[src/rtl/squarer_pkg.sv]
// Shared types and sizes for the odd-number squarer.
// Holds the FSM state enum, operand width and square width.
package squarer_pkg;

  localparam int WIDTH    = 8;
  localparam int SQ_WIDTH = 2 * WIDTH;

  typedef enum logic [1:0] {
    IDLE,
    CALC,
    DONE
  } state_t;

endpackage

[src/rtl/square_step_adder.sv]
// Accumulate step of the squarer: sum = a + b.
// Ports: a, b (W bits) in; sum (W bits) out. No carry-in.
module square_step_adder
  import squarer_pkg::*;
#(
  parameter int W = SQ_WIDTH
) (
  input  logic [W-1:0] a,
  input  logic [W-1:0] b,
  output logic [W-1:0] sum
);

  // The carry-out is dropped: the largest result, 255*255,
  // fits in W bits, so it can never be set.
  assign sum = a + b;

endmodule

[src/rtl/square_seq.sv]
// Sequential squarer: N*N as the sum of the first N odd numbers.
// Ports: clk, rst (sync, high), start_i, valor_i in; square_o, ready_o, busy_o out.
module square_seq
  import squarer_pkg::*;
#(
  parameter int WIDTH = squarer_pkg::WIDTH
) (
  input  logic               clk,
  input  logic               rst,
  input  logic               start_i,
  input  logic [WIDTH-1:0]   valor_i,
  output logic [2*WIDTH-1:0] square_o,
  output logic               ready_o,
  output logic               busy_o
);

  localparam int SW = 2 * WIDTH;

  state_t           state;
  logic [WIDTH-1:0] n;
  logic [WIDTH:0]   k;
  logic [SW-1:0]    sq;
  logic [SW-1:0]    addend;
  logic [SW-1:0]    sq_next;
  logic             k_done;

  // Odd number 2k+1; k stays below N while adding, so its MSB is unused here.
  assign addend = {{(SW-WIDTH-1){1'b0}}, k[WIDTH-1:0], 1'b1};
  assign k_done = (k == {1'b0, n});

  square_step_adder #(
    .W (SW)
  ) u_add (
    .a   (sq),
    .b   (addend),
    .sum (sq_next)
  );

  always_ff @(posedge clk) begin
    if (rst) begin
      state    <= IDLE;
      n        <= '0;
      k        <= '0;
      sq       <= '0;
      square_o <= '0;
      ready_o  <= 1'b0;
      busy_o   <= 1'b0;
    end else begin
      ready_o <= 1'b0;
      unique case (state)
        IDLE: begin
          if (start_i) begin
            state  <= CALC;
            n      <= valor_i;
            k      <= '0;
            sq     <= '0;
            busy_o <= 1'b1;
          end
        end
        CALC: begin
          if (k_done) begin
            square_o <= sq;
            ready_o  <= 1'b1;
            state    <= DONE;
          end else begin
            sq <= sq_next;
            k  <= k + {{WIDTH{1'b0}}, 1'b1};
          end
        end
        DONE: begin
          state  <= IDLE;
          busy_o <= 1'b0;
        end
        default: begin
          state  <= IDLE;
          busy_o <= 1'b0;
        end
      endcase
    end
  end

endmodule

[config.mk]
export PLATFORM = ihp-sg13g2
export DESIGN_NAME = square_seq
export DESIGN_NICKNAME = d
export VERILOG_FILES = /design/src/rtl/squarer_pkg.sv /design/src/rtl/square_step_adder.sv /design/src/rtl/square_seq.sv
export SDC_FILE = /design/constraint.sdc
export NUM_CORES = 1
export LEC_CHECK = 0
export BUFFER_PORTS_ARGS = -buffer_cell sg13g2_buf_2
export CORE_ASPECT_RATIO = 0.9
export CORE_UTILIZATION = 53
export CTS_CLUSTER_SIZE = 5
export DETAILED_ROUTE_END_ITERATION = 10
export MAX_ROUTING_LAYER = Metal4
export PLACE_DENSITY_LB_ADDON = 0.05
export SYNTH_ARGS = -nofsm -noshare
export SYNTH_HDL_FRONTEND = slang
export SYNTH_SLANG_ARGS = --single-unit
[constraint.sdc]
create_clock -name clk -period 2.6 [get_ports clk]
set_clock_uncertainty 0.1 [all_clocks]
set_input_delay 0.65 -clock clk [delete_from_list [all_inputs] [get_ports clk]]
set_output_delay 0.65 -clock clk [all_outputs]
set_load 0.01 [all_outputs]
# Word-level counts from Yosys, hierarchy flattened

Index checks and enable logic that the tools add are counted.

Register bits: 53
Input port bits: 11
Logic and storage cells: 35

Add/subtract/negate cells: 2
Equal/unequal tests: 5
Mux-type cells: 12
Bitwise operators: 1
Reductions and logical operators: 8

Operators by type and width:

| operator                                       | count |
|---|---|
| 2-to-1 mux 16 bit                              | 2 |
| case mux 16 bit (2 select lines)               | 1 |
| 2-to-1 mux 9 bit                               | 2 |
| case mux 9 bit (2 select lines)                | 1 |
| adder 16 x 9 -> 16 bit                         | 1 |
| adder 9 x 1 -> 9 bit (second input constant)   | 1 |
| == test 9 x 8 -> 1 bit                         | 1 |
| AND reduction 2 bit                            | 4 |
| != test 2 bit (second input constant)          | 3 |
| 2-to-1 mux 2 bit                               | 2 |
| case mux 2 bit (2 select lines)                | 1 |
| AND reduction 3 bit                            | 1 |
| == test 2 x 1 -> 1 bit (second input constant) | 1 |
| logical NOT 2 bit                              | 1 |
| 2-to-1 mux 1 bit                               | 2 |
| case mux 1 bit (2 select lines)                | 1 |
| nonzero test 2 bit                             | 1 |
| OR reduction 2 bit                             | 1 |
| inverter 1 bit                                 | 1 |

# Longest topological paths before layout

Gate-level depths: netlist (run 1).

Depth in word-level cells: 3
Gate-level depth with buffers: 11
Depth with buffers taken out: 7

# Modules after synthesis

Synthesis (run 1) repeated with hierarchy kept, for this count alone.

Cells, all modules: 413
Area total of the unflattened synthesis: 6,056.4 µm²

By module, submodules not included:

| module            | times used | cells an instance | area an instance (µm²) | seq. area each (µm²) |
|---|---|---|---|---|
| square_seq        | 1          | 284               | 4,702.9                | 2,596.4 |
| square_step_adder | 1          | 129               | 1,353.4                | 0.0 |

# Worst setup path before layout (run 1)

OpenSTA, ideal clock, no wires.

Kind: input port to flip-flop
Start: in start_i
End: reg sq[15]
Arrival time: 1.556 ns
Data required time: 2.378 ns
Slack: 0.822 ns
Cell stages on the path: 6
Path buffers: 1
Cell sequence: nor2b_1 nor2b_1 a21oi_2 buf_2 nor3_2 mux2_1

Word-level cells in the longest chain between the ends: 2

Ends and longest elaborated chain:

| item                          | RTL line         | RTL |
|---|---|---|
| start, declared               | square_seq.sv:10 | `input logic start_i,` |
| != test 2 bit (no line)       | n/a              |  |
| AND reduction 3 bit (no line) | n/a              |  |
| end signal, assigned          | square_seq.sv:66 | `sq <= sq_next;` |
| end, declared                 | square_seq.sv:22 | `logic [SW-1:0] sq;` |

Every way passes these cells.
A chain may end at the register's enable or synchronous reset.

# Worst setup path after layout (run 1)

Start: reg k[2]
End: reg sq[15]

Word-level cells in the longest chain between the ends: 3
Elaborated cells on any way between the ends: 6
Those cells by class: add/sub: 1; eq/ne: 2; mux: 2; reduce/logical: 1

Ends and longest elaborated chain:

| item                                                                           | RTL line                                  | RTL |
|---|---|---|
| start, declared                                                                | square_seq.sv:21                          | `logic [WIDTH:0] k;` |
| start signal, assigned                                                         | square_seq.sv:67                          | `k <= k + {{WIDTH{1'b0}}, 1'b1};` |
| adder 16 x 9 -> 16 bit / == test 9 x 8 -> 1 bit (equally long branches)        | square_step_adder.sv:15, square_seq.sv:29 |  |
| 2-to-1 mux 16 bit / != test 2 bit (equally long branches)                      | n/a                                       |  |
| case mux 16 bit (2 select lines) / AND reduction 3 bit (equally long branches) | n/a                                       |  |

Parallel ways exist; a longest one is shown, timed or not. The select of a mux whose other input is x is not followed.

==> results of run 1 <==
[worst register-to-register path, delay by kind of cell (launching register included)]
family | cells | stage delay, ns
compound gates | 2 | 0.38
buf+inv | 2 | 0.40
flops | 1 | 0.25
mux | 1 | 0.18
simple gates | 4 | 0.58
[layout make-up]
type | instances | area share, %
timing repair buffer | 53 | 7.107
inverter | 13 | 1.155
clock buffer | 9 | 2.132
multi-input combinational | 261 | 40.69
clock inverter | 3 | 0.2665
tie | 53 | 6.278
sequential | 53 | 42.37
[final timing paths]
path | to | slack (ns) | depth (start not counted)
max | sq[15]$_SDFFE_PP0P_ | 0.63 | 9
min reg2reg | busy_o$_SDFFE_PP0P_ | 0.20 | 1
min | busy_o$_SDFFE_PP0P_ | 0.20 | 1
max reg2reg | sq[15]$_SDFFE_PP0P_ | 0.63 | 9
[layout by cell type, fill, tap and decap left out]
| cell type | Yosys | layout |
|---|---|---|
| nor3_1 | 14 | 14 |
| nor3_2 | 1 | 1 |
| nand2_1 | 69 | 69 |
| nand3b_1 | 7 | 7 |
| buf_4 | 0 | 9 |
| a21o_1 | 8 | 8 |
| nand4_1 | 4 | 4 |
| o21ai_1 | 12 | 12 |
| nor2_1 | 36 | 36 |
| tiehi | 1 | 53 |
| mux2_2 | 1 | 1 |
| buf_2 | 7 | 28 |
| nor4_2 | 1 | 1 |
| a21oi_2 | 1 | 1 |
| nand3_1 | 9 | 9 |
| nand2b_1 | 4 | 4 |
| a22oi_1 | 4 | 4 |
| mux2_1 | 3 | 3 |
| or4_1 | 1 | 1 |
| or2_1 | 1 | 1 |
| a21oi_1 | 35 | 35 |
| dfrbpq_1 | 53 | 53 |
| nor4_1 | 7 | 7 |
| xor2_1 | 3 | 3 |
| nor2b_1 | 6 | 6 |
| and2_1 | 4 | 4 |
| a221oi_1 | 3 | 3 |
| nor2b_2 | 1 | 1 |
| or3_1 | 3 | 3 |
| nor2_2 | 2 | 2 |
| buf_1 | 12 | 25 |
| inv_1 | 13 | 16 |
| xnor2_1 | 21 | 21 |
[cell usage after synthesis, types with 2 or more instances]
cell	instances	area share, %
inv_1	13	1.3
a22oi_1	4	0.80
a21oi_1	35	5.9
mux2_1	3	1.0
nand4_1	4	0.80
or3_1	3	0.70
buf_2	7	1.2
nor2b_1	6	1.0
a21o_1	8	1.9
nand3_1	9	1.5
nand2_1	69	9.3
nand2b_1	4	0.67
xor2_1	3	0.80
nor3_1	14	2.3
dfrbpq_1	53	48
a221oi_1	3	0.80
nor2_2	2	0.40
buf_8	2	0.87
nor2_1	36	4.8
buf_1	12	1.6
nor4_1	7	1.4
o21ai_1	12	2.0
nand3b_1	7	1.6
xnor2_1	21	5.6
and2_1	4	0.67
[flip-flops by register name (all words and copies together), names as in the netlist]
signal / cells
n: 8
sq: 16
state: 2
ready_o: 1
busy_o: 1
square_o: 16
k: 9
[report_power, final]
group,internal [mW],total [mW],switching [mW]
logic,0.0444,0.126,0.0811
registers,1.12,1.13,0.0103
clock network,0.131,0.300,0.169
[kinds of logic (layout without fill, tap and decap cells)]
kind of cell,Yosys count,in the layout
multiplexers,4,4
XOR/XNOR,24,24
AND/OR/NAND/NOR,170,170
buffers and inverters,35,78
flip-flops,53,53
other,1,53
AO/OA/AOI/OAI,63,63
[per-layer routing]
layer / routed length (um) / GRT usage, % / vias up
Metal4: 128 / 0 / 0
Metal1: - / - / 1351
Metal3: 3756 / 10.39 / 30
Metal5: 0 / - / -
Metal2: 4360 / 15.35 / 1029
==> run metrics, run 1 <==
Ys Warns 1; Power Total between 1.5 and 2 mW; Final Cell Area 0.006127 sq mm; Post-Place Worst Slack about 0.65 ns; worst setup path start k[2]$_SDFFE_PP0P_; LEAKAGE 237.3 nW; fin util 63.67%; setup TNS 0 ns; CTS sink count 53; routed vias/inst 5.416; placed cells 433; drt drc 0; Tmin final 1.975 ns; root buf cell buf_4; Final nets 455; PostCTS Resize Cnt 0; post-route clock period utilization approximately 76%; worst min path class flip-flop to flip-flop; Initial Utilization 56.22%; GP Congestion 0.5913; Final ANT Viol Nets 0; Yosys reg bits 53; Worst path slowest cell dfrbpq_1; cell area after placement 0.005980 sq mm; RSZ-0062 raised after global routing false; first-pass GRT wire length 13860 um; Syn Area/Cell 15.46 sq um; sequential element share of the synthesized area 47.99%; largest net degree at the start of global routing 9; core area 0.009624 sq mm; clock buffer depth 2; flip-flop and latch area about 0.0026 sq mm; die height ~130 um; Final Non-Filler Cells 445; Slew Viols, Final 0; Chip Width 141.5 um; clock-pin slew of the registers on the worst-case setup and hold paths 0.05 ns; peak supply drop 2.061 mV; initial antenna violation count 0; dpl hpwl 6473 um; Total GRT Usage 8.731%; # IOs 29; TritonCTS buffer count 9; # diodes 0; die area 0.01852 sq mm; slew margin rel. 90.38%; multi-input logic area 0.002493 sq mm; final WL 8244 um; largest family of logic cells by synthesized area simple AND/OR/NAND/NOR gates; Critical R2R Launch k[2]$_SDFFE_PP0P_; CTS Hold Bufs 0; # rows 24; Synth Flop Type dfrbpq_1; IO Port Bufs 28; Skew-Pair Late Insertion Delay 0.23 ns; mux cell area share after synthesis 1.375%; drt wl/cell 18.53 um; library cells used by synthesis 34; crit path cell chain buf_1 > nor2_2 > nor4_2 > a22oi_1 > a221oi_1 > buf_1 > nand4_1 > nor3_2 > mux2_1; fillcell total 520; final worst slack 0.6252 ns; H-tree levels 3; XOR/XNOR share of the synthesized area 6.439%; max-cap viol count 0; Compound-Gate Fraction of Synth Area 11.63%; simple-gate share of the synthesized area 26.63%; DRT Pass-1 Iters 4; final setup vio count 0; max-fanout violation count 0; CTS tree done; post-CTS setup buffers 0; tap cells 0; outcome finished, final reports clean; pwr/cell area 254.2 mW/mm^2; Mapped Cells 350; share of layout cells above drive strength 1 under 10%; crit end category flip-flop; CP delay by family, top simple AND/OR/NAND/NOR gates; Setup crit start kind flip-flop; crit path max fanout 8; global route overflow 0; CP most frequent cell buf_1; tightest hold margin 0.1974 ns; Layout area overhead 13.25%; Hold Crit Start state[1]$_SDFFE_PP0P_; vias in the first global route approximately 2500; Worst EP required ~2.6 ns; peak per-stage delay on the critical path 0.25 ns; WP data arrival 2.00 ns; worst slew pin tran 0.2411 ns; Buf/Inv on CP 2; Hold Vio Cnt, Final 0; via count 2410; synthesized cell area roughly 0.0054 sq mm; iteration-0 DRC count of the detailed router 150; WS Path Type flip-flop to flip-flop; Fmax 0.5064 GHz
(Power assumes the default switching activity.)
==> run 2, diff against run 1 <==
==> constraint.sdc (replaced) <==
create_clock -name clk -period 1.7 [get_ports clk]
set_clock_uncertainty 0.1 [all_clocks]
set_input_delay 0.425 -clock clk [delete_from_list [all_inputs] [get_ports clk]]
set_output_delay 0.425 -clock clk [all_outputs]
set_load 0.01 [all_outputs]
==> run metrics, run 2 (synthesized netlist as in run 1, its figures left out) <==
Metal3 Use GR 10.97% (+0.58 points); Total GRT Usage 9.531% (+0.80 points); dpl hpwl 7066 um (+9.2%); initial antenna violation count 0 (unchanged); root buf cell buf_4; IO Port Bufs 28 (unchanged); Metal4 usage 0% (unchanged); Critical Path Sink sq[3]$_SDFFE_PP0P_; crit end category flip-flop; Final Non-Filler Cells 466 (+4.7%); clock-pin slew of the registers on the worst-case setup and hold paths 0.05 ns (about the same); Chip Width 141.5 um (unchanged); Initial Utilization 56.22% (unchanged); Layout area overhead 16.73%; pwr/cell area 382.9 mW/mm^2 (+51%); CTS tree done; routed vias/inst 5.324 (-1.7%); clock buffer depth 2 (unchanged); crit path max fanout 8 (unchanged); Tmin final 1.567 ns (-0.4073 ns); Setup crit start kind flip-flop; Worst Hold Path Cells 1 (unchanged); max-fanout violation count 0 (unchanged); tap cells 0 (unchanged); setup TNS 0 ns (unchanged); H-tree levels 3 (unchanged); drt drc 0 (unchanged); GR peak layer Metal2; Slew Viols, Final 0 (unchanged); largest net degree at the start of global routing 9 (unchanged); Worst EP required 1.73 ns (-0.89 ns); core area 0.009624 sq mm (unchanged); peak supply drop 3.110 mV (+51%); share of layout cells above drive strength 1 10.73% (+0.84 points); Fmax 0.6380 GHz (+26%); WP data arrival 1.60 ns (-0.40 ns); cell area after placement 0.006167 sq mm (+3.1%); worst setup path start k[6]$_SDFFE_PP0P_; top flop regs sq: 16 flops, square_o: 16 flops, k: 9 flops; first-pass GRT wire length 14760 um (+6.5%); internal reg-to-reg setup slack 0.13 ns (-0.49 ns); CTS sink count 53 (unchanged); final WL 8926 um (+8.3%); GP Congestion 0.5899 (-0.24%); # IOs 29 (unchanged); post-CTS setup buffers 0 (unchanged); max-cap viol count 0 (unchanged); drt wl/cell 19.15 um (+3.4%); post-route clock period utilization 92.20% (+16 points); placed cells 454 (+4.8%); capturing point of the worst reg2reg path sq[3]$_SDFFE_PP0P_; Metal2 Usage GRT 17.24% (+1.9 points); Final nets 476 (+4.6%); outcome finished, final reports clean; Critical R2R Launch k[6]$_SDFFE_PP0P_; final setup vio count 0 (unchanged); Final Cell Area 0.006316 sq mm (+3.1%); worst min path class flip-flop to flip-flop; worst slew pin tran 0.2159 ns (-0.02522 ns); reg2reg path depth 8 (-1); via count 2481 (+2.9%); die height 130.9 um (unchanged); RSZ-0062 raised after global routing false; Skew-Pair Late Insertion Delay 0.24 ns (about the same); TritonCTS buffer count 9 (unchanged); vias in the first global route 2553 (+3.4%); Final ANT Viol Nets 0 (unchanged); die area 0.01852 sq mm (unchanged); Hold Vio Cnt, Final 0 (unchanged); global route overflow 0 (unchanged); most frequent cells in the layout 69 x nand2_1, 53 x dfrbpq_1, 53 x tiehi; # rows 24 (unchanged); DRT Pass-1 Iters 4 (unchanged); LEAKAGE 228.6 nW (-3.7%); iteration-0 DRC count of the detailed router 173 (+15%); # diodes 0 (unchanged); commonest non-fill, non-tap cell in the layout nand2_1; slew margin rel. 91.39% (+1.0 points); WS Path Type flip-flop to flip-flop
[run 2: cell count changes in the layout (fill, tap and decap cells not counted)]
| cell | change |
|---|---|
| buf_1 | +15 |
| buf_2 | +3 |
| buf_4 | +2 |
| buf_8 | +1 |
[run 2: timing repair]
| action | 4_1_cts | 5_1_grt |
|---|---|---|
| endpoints found under the hold margin | 0 | 0 |
| hold buffers | 0 | 0 |
| resized for setup | 0 | 1 |
| setup endpoints to repair | 0 | 1 |
[run 2: final cells by class]
class                           instances  area [sq um]
Fill cell                             514          3308
Sequential cell                        53          2596
Multi-Input combinational cell        261          2493
Timing Repair Buffer                   74         624.2
Tie cell                               53         384.7
Clock buffer                            9         130.6
Inverter                               13         70.76
Clock inverter                          3         16.33
[run 2: how the worst min path moves through the flow]
stage                     slack [ns]                   from                        end
final                           0.20  state[1]$_SDFFE_PP0P_        busy_o$_SDFFE_PP0P_
after global routing            0.20                    rst  square_o[14]$_SDFFE_PP0P_
after global placement          0.18  state[1]$_SDFFE_PP0P_        busy_o$_SDFFE_PP0P_
after floorplan                 0.16  state[1]$_SDFFE_PP0P_        busy_o$_SDFFE_PP0P_
after detailed placement        0.19  state[1]$_SDFFE_PP0P_        busy_o$_SDFFE_PP0P_
after CTS                       0.20  state[1]$_SDFFE_PP0P_        busy_o$_SDFFE_PP0P_
[run 2: per-stage QoR]
stage | util [%] | hold slack (ns) | total power [mW] | setup WS (ns)
finish | 65.63 | 0.1991 | 2.419 | 0.1325
global route | 65.63 | 0.2038 | 2.509 | 0.02791
CTS | 65.61 | 0.1971 | 2.435 | 0.1179
detailed placement | 64.08 | 0.1863 | 1.968 | 0.1095
global placement | 64.08 | 0.1771 | 1.967 | 0.1252
floorplan | - | 0.1597 | 1.896 | 0.1351
[run 2: routing by layer]
metal	wire, um	vias to the layer above
Metal1	-	1385
Metal2	4841	1073
Metal3	3993	23
Metal4	91	0
Metal5	0	-
[run 2: power by group]
part	total (mW)	internal [mW]	switching [mW]
registers	1.73	1.71	0.0124
clock network	0.473	0.201	0.273
logic	0.219	0.0844	0.134
[run 2: worst max-delay path, cell delays in order, from the launching register on]
cell,delay [ns]
dfrbpq_1,0.27
xnor2_1,0.13
nand4_1,0.10
or4_1,0.28
and2_1,0.19
buf_4,0.14
a21o_1,0.11
a22oi_1,0.09
nor2_1,0.04
==> run 3, diff against run 2 <==
--- a/config.mk
+++ b/config.mk
@@ -5,6 +5,7 @@
 export SDC_FILE = /design/constraint.sdc
 export NUM_CORES = 1
 export LEC_CHECK = 0
+export ABC_AREA = 1
 export BUFFER_PORTS_ARGS = -buffer_cell sg13g2_buf_2
 export CORE_ASPECT_RATIO = 0.9
 export CORE_UTILIZATION = 53
@@ -12,6 +13,7 @@
 export DETAILED_ROUTE_END_ITERATION = 10
 export MAX_ROUTING_LAYER = Metal4
 export PLACE_DENSITY_LB_ADDON = 0.05
+export SETUP_SLACK_MARGIN = 0.3
 export SYNTH_ARGS = -nofsm -noshare
 export SYNTH_HDL_FRONTEND = slang
 export SYNTH_SLANG_ARGS = --single-unit
==> run metrics, run 3 <==
initial antenna violation count 0 (unchanged); die height 125.7 um (-3.9%); CTS tree done; Layout area overhead 49.06%; Critical R2R Launch sq[1]$_SDFFE_PP0P_; core area 0.008722 sq mm (-9.4%); DR WL Metal4 1619 um (+1700%); tap cells 0 (unchanged); global route overflow 0 (unchanged); Final ANT Viol Nets 0 (unchanged); Chip Width 135.8 um (-4.0%); H-tree levels 3 (unchanged); WS Path Type flip-flop to flip-flop; Skew-Pair Late Insertion Delay 0.23 ns (about the same); iteration-0 DRC count of the detailed router 247 (+43%); fillcell total 308 (-40%); Worst EP required 1.70 ns (-0.03 ns); post-synth top area cell dfrbpq_1; max-fanout violation count 0 (unchanged); outcome finished with violations; Top Metal Used Metal4; Final nets 558 (+17%); # rows 23 (-4.2%); GP Congestion 0.5589 (-5.3%); Hold Crit Start square_o[11]$_SDFFE_PP0P_; commonest non-fill, non-tap cell in the layout buf_1; top flop regs sq: 16 flops, square_o: 16 flops, k: 9 flops; RSZ-0062 raised after global routing true; # IOs 29 (unchanged); crit path max fanout 3 (-5); Syn Area/Cell 14.95 sq um (-3.3%); Synth Flop Type dfrbpq_1; Worst Hold Path Cells 2 (+1); most frequent cells in the layout 104 x buf_1, 54 x buf_2, 53 x tiehi; TritonCTS buffer count 9 (unchanged); most common cell in the netlist dfrbpq_1; worst slew pin tran 0.2200 ns (+0.004042 ns); root buf cell buf_4; capturing point of the worst reg2reg path sq[4]$_SDFFE_PP0P_; most frequent cells after synthesis 53 x dfrbpq_1, 48 x inv_1, 45 x a21oi_1, 35 x nand2_1, 35 x o21ai_1; via count 3086 (+24%); Worst Hold Endpoint square_o[11]$_SDFFE_PP0P_; Tmin final 1.981 ns (+0.4139 ns); worst min path class flip-flop to flip-flop; routed vias/inst 5.591 (+5.0%); cell area after placement 0.005655 sq mm (-8.3%); final worst slack -0.2814 ns (-0.4139 ns); CTS sink count 53 (unchanged); final setup vio count 36 (+36); Hold Vio Cnt, Final 0 (unchanged); max-cap viol count 0 (unchanged); share of the synthesized area in the top cell type 53.60% (+5.6 points); drt drc 0 (unchanged); LEAKAGE 151.5 nW (-34%); Slew Viols, Final 0 (unchanged); clock buffer depth 2 (unchanged); synthesized cell area 0.004844 sq mm (-10%); share of layout cells above drive strength 1 25.72% (+15 points); # diodes 0 (unchanged); post-route clock period utilization 116.6% (+24 points); IO Port Bufs 28 (unchanged); placed cells 422 (-7.0%); vias in the first global route 2845 (+11%); final WL 12460 um (+40%); slew margin rel. 91.23% (-0.16 points); sequential element share of the synthesized area 53.60% (+5.6 points); dpl hpwl 6452 um (-8.7%); setup TNS -3.241 ns (-3.241 ns); Yosys reg bits 53 (unchanged); die area 0.01707 sq mm (-7.8%); WL Metal3 4550 um (+14%); WP data arrival 1.99 ns (+0.39 ns); drt wl/cell 22.57 um (+18%); Fmax 0.5047 GHz (-21%); DRT Pass-1 Iters 4 (unchanged); library cells used by synthesis 24 (-29%); first-pass GRT wire length 17420 um (+18%); crit end category flip-flop; Metal2 Wirelength 6289 um (+30%); Mapped Cells 324 (-7.4%); Setup crit start kind flip-flop; tightest hold margin 0.1896 ns (-0.009538 ns); largest cells by area after synthesis dfrbpq_1 54%, a21oi_1 8.4%, o21ai_1 6.6%; reg2reg path depth 22 (+14); largest net degree at the start of global routing 9 (unchanged); Initial Utilization 55.54% (-0.68 points); Post-Place Worst Slack -0.01584 ns (-0.1253 ns); peak supply drop 4.478 mV (+44%); clock-pin slew of the registers on the worst-case setup and hold paths 0.05 ns (about the same); Final Non-Filler Cells 552 (+18%); internal reg-to-reg setup slack -0.28 ns (-0.41 ns); Final Cell Area 0.007221 sq mm (+14%); Ys Warns 1 (unchanged); Total GRT Usage 12.57% (+3.0 points); violated checks setup timing; pwr/cell area 375.0 mW/mm^2 (-2.1%)
==> run 3: cell types whose count changed after synthesis, sizes merged, moves of 7 or more <==
cell and delta:
inv +35, buf -9, nand2 -26, a21oi +9
o21ai +23, nand3b -7, xnor2 -20, nor2 -7
==> run 3: worst max-delay path: stages, from the launching register on <==
cell,delay [ns]
dfrbpq_2,0.21
nor2_2,0.09
o21ai_1,0.11
nand2_2,0.05
buf_1,0.10
nand2_2,0.08
nand2_2,0.04
nand2_2,0.06
nand2_2,0.04
buf_1,0.07
buf_2,0.07
buf_2,0.07
buf_2,0.07
buf_2,0.07
buf_2,0.07
buf_1,0.06
buf_1,0.06
buf_1,0.07
buf_1,0.07
buf_1,0.06
buf_1,0.07
nand3_1,0.07
a21oi_1,0.09
==> run 3: cell families (layout without fill, tap and decap cells) <==
family / Yosys count / after routing / synth area share, %
AO/OA/AOI/OAI: 89 / 89 / 17.23
buffers and inverters: 61 / 237 / 7.341
AND/OR/NAND/NOR: 112 / 112 / 19.29
flip-flops: 53 / 53 / 53.60
other: 1 / 53 / 0.1498
XOR/XNOR: 8 / 8 / 2.397
==> run 3: worst max path at each step <==
stage | from | end | slack [ns] | cells past startpoint
5_1_grt | sq[1]$_SDFFE_PP0P_ | sq[15]$_SDFFE_PP0P_ | -0.41 | 19
4_1_cts | sq[1]$_SDFFE_PP0P_ | sq[15]$_SDFFE_PP0P_ | 0.03 | 18
3_5_place_dp | k[1]$_SDFFE_PP0P_ | sq[15]$_SDFFE_PP0P_ | -0.02 | 17
6_report | sq[1]$_SDFFE_PP0P_ | sq[4]$_SDFFE_PP0P_ | -0.28 | 22
3_3_place_gp | k[0]$_SDFFE_PP0P_ | sq[15]$_SDFFE_PP0P_ | 0.04 | 18
2_1_floorplan | k[0]$_SDFFE_PP0P_ | sq[15]$_SDFFE_PP0P_ | 0.04 | 18
==> run 3: routing by layer <==
metal	up-vias	GRT usage, %
Metal1	1498	-
Metal3	215	12.55
Metal4	0	1.642
Metal5	-	-
Metal2	1373	23.52
==> run 3: final cells by class <==
| type | instances | area, sq um | share of cell area [%] |
|---|---|---|---|
| clock buffer | 13 | 159.7 | 2.211 |
| clock inverter | 3 | 16.33 | 0.2261 |
| inverter | 48 | 279.4 | 3.869 |
| multi-input combinational | 209 | 2068 | 28.64 |
| sequential | 53 | 2605 | 36.08 |
| tie | 53 | 384.7 | 5.327 |
| timing repair buffer | 173 | 1707 | 23.64 |
==> run 3: through the flow <==
step                      util [%]  power [mW]
after global routing         82.80       2.803
final                        82.80       2.708
after detailed placement     64.84       2.045
after CTS                    79.55       2.652
after global placement       64.84       2.040
after floorplan                  -       1.961
==> run 3: report_power, final <==
group	internal, mW	total [mW]	switching (mW)
combinational	0.196	0.427	0.231
clock	0.227	0.499	0.272
sequential	1.76	1.78	0.0223
total	2.18	2.71	0.525
==> run 3: timing repair <==
item,in CTS,in global routing
hold buffers,0,0
setup buffers,106,8
endpoints found under the setup margin,43,44
pin swaps,27,26
resized for setup,56,48
